`config.mk`:
```
export PLATFORM = asap7
export DESIGN_NAME = bit_count_engine
export DESIGN_NICKNAME = d
export VERILOG_FILES = /design/src/rtl/bit_count_pkg.sv /design/src/rtl/step_popcount.sv /design/src/rtl/bit_count_engine.sv
export SDC_FILE = /design/constraint.sdc
export NUM_CORES = 1
export LEC_CHECK = 0
export BUFFER_PORTS_ARGS = -buffer_cell BUFx4_ASAP7_75t_R
export CORE_ASPECT_RATIO = 1.5
export CORE_MARGIN = 1
export CORE_UTILIZATION = 40
export CORNER = BC
export DETAILED_ROUTE_END_ITERATION = 8
export PLACE_DENSITY = 0.64
export SKIP_LAST_GASP = 1
export SYNTH_ARGS = -nofsm -noshare
export SYNTH_HDL_FRONTEND = slang
export SYNTH_HIERARCHICAL = 1
export SYNTH_MINIMUM_KEEP_SIZE = 0
export SYNTH_SLANG_ARGS = --single-unit
```
`constraint.sdc`:
```
# times in ps, capacitances in fF
create_clock -name clk -period 200 [get_ports clk]
set_clock_uncertainty 5 [all_clocks]
set_input_delay 30 -clock clk [delete_from_list [all_inputs] [get_ports clk]]
set_output_delay 30 -clock clk [all_outputs]
set_load 1 [all_outputs]
```
`src/rtl/bit_count_pkg.sv`:
```
// Shared types for the bit counting engine: controller states and count modes.
package bit_count_pkg;

  typedef enum logic [1:0] {
    S_IDLE,
    S_COUNT,
    S_DONE
  } state_t;

  typedef enum logic {
    MODE_ONES  = 1'b0,
    MODE_ZEROS = 1'b1
  } mode_t;

endpackage

```
`src/rtl/step_popcount.sv`:
```
// Combinational popcount of one STEP-bit chunk of the shift register.
module step_popcount #(
  parameter int STEP = 1,
  localparam int PW  = $clog2(STEP + 1)
) (
  input  logic [STEP-1:0] bits,
  output logic [PW-1:0]   count
);

  always_comb begin
    count = '0;
    for (int i = 0; i < STEP; i++) begin
      count = count + PW'(bits[i]);
    end
  end

endmodule

```
`src/rtl/bit_count_engine.sv`:
```
// Start/done bit counter, STEP bits per cycle; define
// BIT_COUNT_ENGINE_EARLY_EXIT_EN to stop once the remaining bits are zero.
module bit_count_engine
  import bit_count_pkg::*;
#(
  parameter int WIDTH = 8,
  parameter int STEP  = 1,
  localparam int RW   = $clog2(WIDTH + 1)
) (
  input  logic          clk,
  input  logic          reset,
  input  logic          start,
  input  logic [WIDTH-1:0] num,
  input  logic          mode,
  output logic [RW-1:0] result,
  output logic          done,
  output logic          busy
);

  localparam int NSTEPS = WIDTH / STEP;
  localparam int PW     = $clog2(STEP + 1);

  generate
    if (WIDTH < 1 || STEP < 1 || (WIDTH % STEP) != 0) begin : g_bad
      $error("bit_count_engine: WIDTH must be >=1 and a multiple of STEP");
    end
  endgenerate

  state_t           state;
  logic [WIDTH-1:0] a;
  logic [PW-1:0]    pc;
  logic             last;
  mode_t            mode_q;

  assign mode_q = mode_t'(mode);
  assign busy   = (state == S_COUNT);
  assign done   = (state == S_DONE);

  step_popcount #(.STEP(STEP)) u_pop (
    .bits  (a[STEP-1:0]),
    .count (pc)
  );

`ifdef BIT_COUNT_ENGINE_EARLY_EXIT_EN
  always_comb begin
    last = ((a >> STEP) == '0);
  end
`else
  localparam int CW = (NSTEPS > 1) ? $clog2(NSTEPS) : 1;

  logic [CW-1:0] cnt;

  always_ff @(posedge clk) begin
    if (reset || state != S_COUNT) begin
      cnt <= '0;
    end else begin
      cnt <= cnt + 1'b1;
    end
  end

  always_comb begin
    last = (cnt == CW'(NSTEPS - 1));
  end
`endif

  always_ff @(posedge clk) begin
    if (reset) begin
      state <= S_IDLE;
    end else begin
      unique case (state)
        S_IDLE:  if (start) state <= S_COUNT;
        S_COUNT: if (last) state <= S_DONE;
        S_DONE:  if (!start) state <= S_IDLE;
        default: state <= S_IDLE;
      endcase
    end
  end

  always_ff @(posedge clk) begin
    if (reset) begin
      a      <= '0;
      result <= '0;
    end else begin
      unique case (state)
        S_IDLE: begin
          if (start) begin
            a      <= num ^ {WIDTH{mode_q == MODE_ZEROS}};
            result <= '0;
          end
        end
        S_COUNT: begin
          a      <= a >> STEP;
          result <= result + RW'(pc);
        end
        default: begin
        end
      endcase
    end
  end

endmodule

```
==> summary.md, run 1 <==
| Metric | Value |
|---|---|
| Ant. Diodes | 0 |
| Crit path kind | reg2out |
| Leakage power | slightly below 9 nW |
| Worst ir drop on vdd | approximately 0.0038 V |
| Seq/Total Area, Yosys | 39.4% |
| Final GP Congestion | a little under 0.5 |
| Hold EP | result[3] |
| Pre-antenna DRT Iters | 2 |
| Share of cells above drive strength 1 | between 30% and 40% |
| YS warnings | 33 |
| CTS tree | built |
| TritonCTS Buffers | 3 |
| Run status | complete, no violations |
| # port buffers | 17 |
| R2R Path End | result[1] |
| CTS H-tree lvls | 1 |
| RSZ-0062 raised after global routing | false |
| Area grow syn2layout | 24.4% |
| Clock sinks | 17 |
| Synth Instances | 89 |
| Largest net degree at the start of global routing | 12 |
| CORE AREA | around 31 um2 |
| GRT Residual Overflow | 0 |
| Final setup margin | between 9 and 10 ps |
| Net count after synthesis | ~100 |
| Cell area after synthesis | between 10 and 15 um2 |
| Die span in x | about 6.6 um |
| Asr flop ratio synth | 0% |
| Slew @ Worst Pin | 50.5 ps |
| Crit path max fanout | 11 |
| Initial core utilization | between 40% and 50% |
| Global-route wire length before repair | around 340 um |
| Prevailing post-synth register cell | DFFHQNx1 |
| Critical R2R Launch | state[0] |
| Hold Crit Class | in2reg |
| Nets@finish | about 120 |
| Hold Vio Cnt, Final | 0 |
| WL/cell | 1.28 um |
| Max cap viols | 0 |
| IO Count | 18 |
| Setup crit start kind | flop |
| Longest Clk Path Bufs | 2 |
| Hold_buf cts | 0 |
| Die ar. | about 60 um2 |
| Worst reg-to-reg path cell count | 4 |
| Slew HR | 84.2% |
| Vias/cell | about 5.3 |
| Post-CTS Setup Repair Bufs | 0 |
| Final HPWL DP | 156 um |
| Register Area | 4.96 um2 |
| Final Cycle Share | between 90% and 100% |
| Vias in the first global route | slightly above 800 |
| Setup_tns | 0 ps |
| Fillcell total | roughly 160 |
| Final wirelength | ~200 um |
| Setup Slack @ Placement | 46.5 ps |
| Flop-to-flop setup slack | 49 ps |
| Rows | 25 |
| Fmax | approximately 5200 MHz |
| #FFs+latches synth | 17 |
| DR vias | slightly above 800 |
| Minimum clock period | about 190 ps |
| Post-CTS Resized | 0 |
| CTS root buf | BUFx2 |
| Required @ worst endpoint | about 170 ps |
| Arrival @ worst endpoint | about 160 ps |
| Syn avg cell area | 0.142 um2 |
| DIE HEIGHT | 8.87 um |
| Crit end category | output pin |
| Post-synth cell types | 26 |
| Worst-path clk slew | about 23 ps |
| Insertion delay to the later sink of the worst-skew pair | approximately 33 ps |
| DRC Markers | 0 |
| DR iter-0 viols | 11 |
| Final setup viols | 0 |
| Antenna viol nets, final | 0 |
| Hold WS | 4.80 ps |
| Hold_sp | reset |
| Final slew viol count | 0 |
| Hold path cells | 2 |
| All-Layer GR Usage | under 10% |
| Multi-input gate area | between 6 and 7 um2 |
| Power Density | ~18000 mW/mm2 |
## cells in the final DEF, fill, tap and decap left out, drive strengths merged
cell,n
BUF,22
DFFHQN,17
INV,10
AOI21,8
XNOR2,7
AO221,7
AND2,6
AND3,6
NAND2,3
AO22,3
AO21,2
OAI21,2
OA21,2
OR3,2
XOR2,2
NOR2,2
OR4,1
AND4,1
AO32,1
AO33,1
AND5,1
## per-stage QoR
step	instances	total power [mW]	cell area, um2	util, %
after CTS	156	0.279	15.7	51.2
after global placement	152	0.214	15.4	50.2
after global routing	156	0.285	15.7	51.2
final	156	0.278	15.7	51.2
after detailed placement	152	0.215	15.4	50.2
after floorplan	89	0.202	12.6	-
## critical path, cell delays in order (launching register included)
cell and delay, ps:
DFFHQNx1 58, INVx4 13, AND2x2 26, BUFx4 23
## layout make-up
class | count | share of cell area, %
tap | 50 | 9.30
timing repair buffer | 18 | 11.6
multi-input combinational | 57 | 42.4
clock buffer | 4 | 1.86
sequential | 17 | 31.6
inverter | 10 | 3.16
## synthesized netlist by cell type, types with 2 or more instances
cell | n | area (um2)
AND2x2 | 6 | 0.525
AND3x1 | 6 | 0.525
AO21x1 | 2 | 0.175
AO221x1 | 7 | 1.02
AO22x1 | 3 | 0.394
AOI21x1 | 8 | 0.933
BUFx2 | 2 | 0.146
DFFHQNx1 | 17 | 4.96
INVx1 | 8 | 0.350
NAND2x1 | 3 | 0.262
NOR2x1 | 2 | 0.175
OA21x2 | 2 | 0.204
OAI21x1 | 2 | 0.233
OR3x1 | 2 | 0.175
XNOR2x2 | 7 | 1.12
XOR2x2 | 2 | 0.321
## registers in the layout (all words and copies together) (netlist names)
signal  count
result      4
cnt         3
state       2
a           8
## report_power, final
| group | leakage, nW | total (mW) | internal (mW) | switching [mW] |
|---|---|---|---|---|
| Combinational | 5.90 | 0.0603 | 0.0339 | 0.0264 |
| Sequential | 2.76 | 0.149 | 0.140 | 0.00881 |
| Clock | 0.174 | 0.0687 | 0.0268 | 0.0419 |
| Total | 8.83 | 0.278 | 0.201 | 0.0771 |
## routing by layer
layer / routed length [um] / GRT usage [%]
M7: 0 / 0
M6: 0 / 0
M5: 7 / 2.69
M4: 20 / 2.49
M3: 93 / 8.03
M2: 77 / 9.82
## kinds of logic (layout without fill, tap and decap cells)
kind of cell,count (synthesis),count (layout),share of synthesized area [%]
buffers and inverters,15,32,7.87
AOI/OAI and AO/OA,26,26,25.6
DFF,17,17,39.4
and+or+nand+nor,22,22,15.7
xor gates and xnor gates,9,9,11.5
## worst max path at each step
stage,start,slack [ps],cells after the start,to
after floorplan,state[0],44,4,a[7]
after global placement,state[0],48,4,result[1]
after detailed placement,state[0],47,4,result[1]
after CTS,state[0],10,3,busy
after global routing,state[0],5,3,busy
final,state[0],9,3,busy
No activity file was read; power rests on OpenSTA's default activity.
==> run 2, diff against run 1 <==
MAX_ROUTING_LAYER = M5   (was not set)
==> summary.md, run 2 (synthesis results as in run 1) <==
| Metric | Value |
|---|---|
| Final setup viols | 0 (unchanged) |
| M3 Wirelength | 102 um (+9.7%) |
| CTS tree | built |
| Vias/cell | 5.28 (+0.24%) |
| Clock power share | 24.1% (-0.6 points) |
| DRC Markers | 0 (unchanged) |
| Setup_tns | 0 ps (unchanged) |
| CORE AREA | 30.6 um2 (unchanged) |
| Fmax | 5310 MHz (+1.3%) |
| Nets@finish | 119 (unchanged) |
| CTS root buf | BUFx2 |
| Largest net degree at the start of global routing | 12 (unchanged) |
| Length of routed M4 wiring | 14 um (-30%) |
| GRT Residual Overflow | 0 (unchanged) |
| Largest Register | a |
| Post-CTS Setup Repair Bufs | 0 (unchanged) |
| Sequential Power Share | 54.0% (+0.4 points) |
| Die span in x | 6.58 um (unchanged) |
| DR top layer | M5 |
| Largest register FFs | 8 (unchanged) |
| DR vias | 823 (+0.24%) |
| Clock sinks | 17 (unchanged) |
| Sw Share | 27.3% (-0.46 points) |
| Biggest regs | a (8), result (4), cnt (3) |
| Switching pwr | 0.0754 mW (-2.3%) |
| Worst ir drop on vdd | 0.00423 V (+10%) |
| Vias in the first global route | 828 (+2.2%) |
| Comb pwr share | 21.9% (+0.2 points) |
| Die ar. | 58.4 um2 (unchanged) |
| Final GP Congestion | 0.551 (+13%) |
| Wl on M2 | 81 um (+5.2%) |
| RSZ-0062 raised after global routing | false |
| R2R Path End | result[1] |
| Crit path max fanout | 11 (unchanged) |
| Crit end category | output pin |
| Worst-path clk slew | 21 ps (-2 ps) |
| Final slew viol count | 0 (unchanged) |
| All-Layer GR Usage | 6.19% (+1.5 points) |
| Slew HR | 84.2% (about the same) |
| Hold_buf cts | 0 (unchanged) |
| Crit path kind | reg2out |
| Critical R2R Launch | state[0] |
| Initial core utilization | 41.1% (unchanged) |
| DIE HEIGHT | 8.87 um (unchanged) |
| Post-layout instance count excluding filler cells | 156 (unchanged) |
| Slew @ Worst Pin | 50.5 ps (+0.0261 ps) |
| Area grow syn2layout | 24.4% (unchanged) |
| Hold path cells | 2 (unchanged) |
| Antenna viol nets, final | 0 (unchanged) |
| TritonCTS Buffers | 3 (unchanged) |
| DR iter-0 viols | 37 (+26) |
| # port buffers | 17 (unchanged) |
| Hold_sp | reset |
| Required @ worst endpoint | 165 ps (about the same) |
| Hold EP | result[3] |
| Insertion delay to the later sink of the worst-skew pair | 32 ps (about the same) |
| Hold Vio Cnt, Final | 0 (unchanged) |
| Worst reg-to-reg path cell count | 4 (unchanged) |
| Final HPWL DP | 165 um (+5.6%) |
| Setup crit start kind | flop |
| Longest Clk Path Bufs | 2 (unchanged) |
| Hold Crit Class | in2reg |
| Final Power | 0.276 mW (-0.60%) |
| Power Density | 17600 mW/mm2 (-0.60%) |
| Final Cycle Share | 94.1% (-1.2 points) |
| Run status | complete, no violations |
| Post-CTS Resized | 0 (unchanged) |
| Placed Instances | 152 (unchanged) |
| Rows | 25 (unchanged) |
| Share of cells above drive strength 1 | 39.6% (unchanged) |
| Max cap viols | 0 (unchanged) |
| WL/cell | 1.31 um (+2.5%) |
| CTS H-tree lvls | 1 (unchanged) |
| Global-route wire length before repair | 353 um (+4.4%) |
| Minimum clock period | 188 ps (-2.43 ps) |
| Arrival @ worst endpoint | 153 ps (-2 ps) |
| Pre-antenna DRT Iters | 3 (+1) |
| Leakage power | 8.83 nW (unchanged) |
| Flop-to-flop setup slack | 50 ps (about the same) |
| Final wirelength | 204 um (+2.5%) |
| Int Power | 0.201 mW (about the same) |
| Ant. Diodes | 0 (unchanged) |
| Commonest non-fill, non-tap cells in the layout | DFFHQNx1, BUFx4, INVx1, AOI21x1 |
| IO Count | 18 (unchanged) |
==> run 2: cell counts in the layout (fill, tap and decap cells not counted) <==
No cell type changed its count.
==> run 2: worst max-delay path by stage <==
stage,from,to,slack (ps)
after floorplan,state[0],a[7],44
after global placement,state[0],result[1],48
after detailed placement,state[0],result[1],46
after CTS,state[0],busy,11
after global routing,state[0],busy,7
final,state[0],busy,12
==> run 2: final cells by class <==
cell class              instances  area, um2
clock buffers                   4      0.292
multi-input cells              57       6.65
repair buffers                 18       1.82
flip-flops and latches         17       4.96
well taps                      50       1.46
fillers                       172       14.9
inverters                      10      0.496
==> run 2: power by group through the flow <==
stage	logic (mW)	registers, mW	clock network, mW
4_1_cts	0.0610	0.149	0.0680
6_report	0.0605	0.149	0.0666
2_1_floorplan	0.0488	0.153	0
3_3_place_gp	0.0603	0.154	0
5_1_grt	0.0634	0.150	0.0716
3_5_place_dp	0.0610	0.154	0
==> run 2: worst max-delay path: stages, from the launching register on <==
cell and delay, ps:
DFFHQNx1 58, INVx4 13, AND2x2 26, BUFx4 23
==> run 2: per-layer routing <==
layer  vias to the layer above  track usage, %
M7                           -               -
M5                           0            2.11
M6                           0               -
M1                         348               -
M3                          31            9.37
M4                           8            1.98
M2                         436            9.79
==> run 2: metrics by stage <==
stage	worst slack (ps)	area [um2]	util [%]	hold slack (ps)
after global placement	48.1	15.4	50.2	30.4
after CTS	10.6	15.7	51.2	5.06
after global routing	7.07	15.7	51.2	4.38
final	11.8	15.7	51.2	5.66
after detailed placement	46.3	15.4	50.2	30.9
after floorplan	44.3	12.6	-	29.5
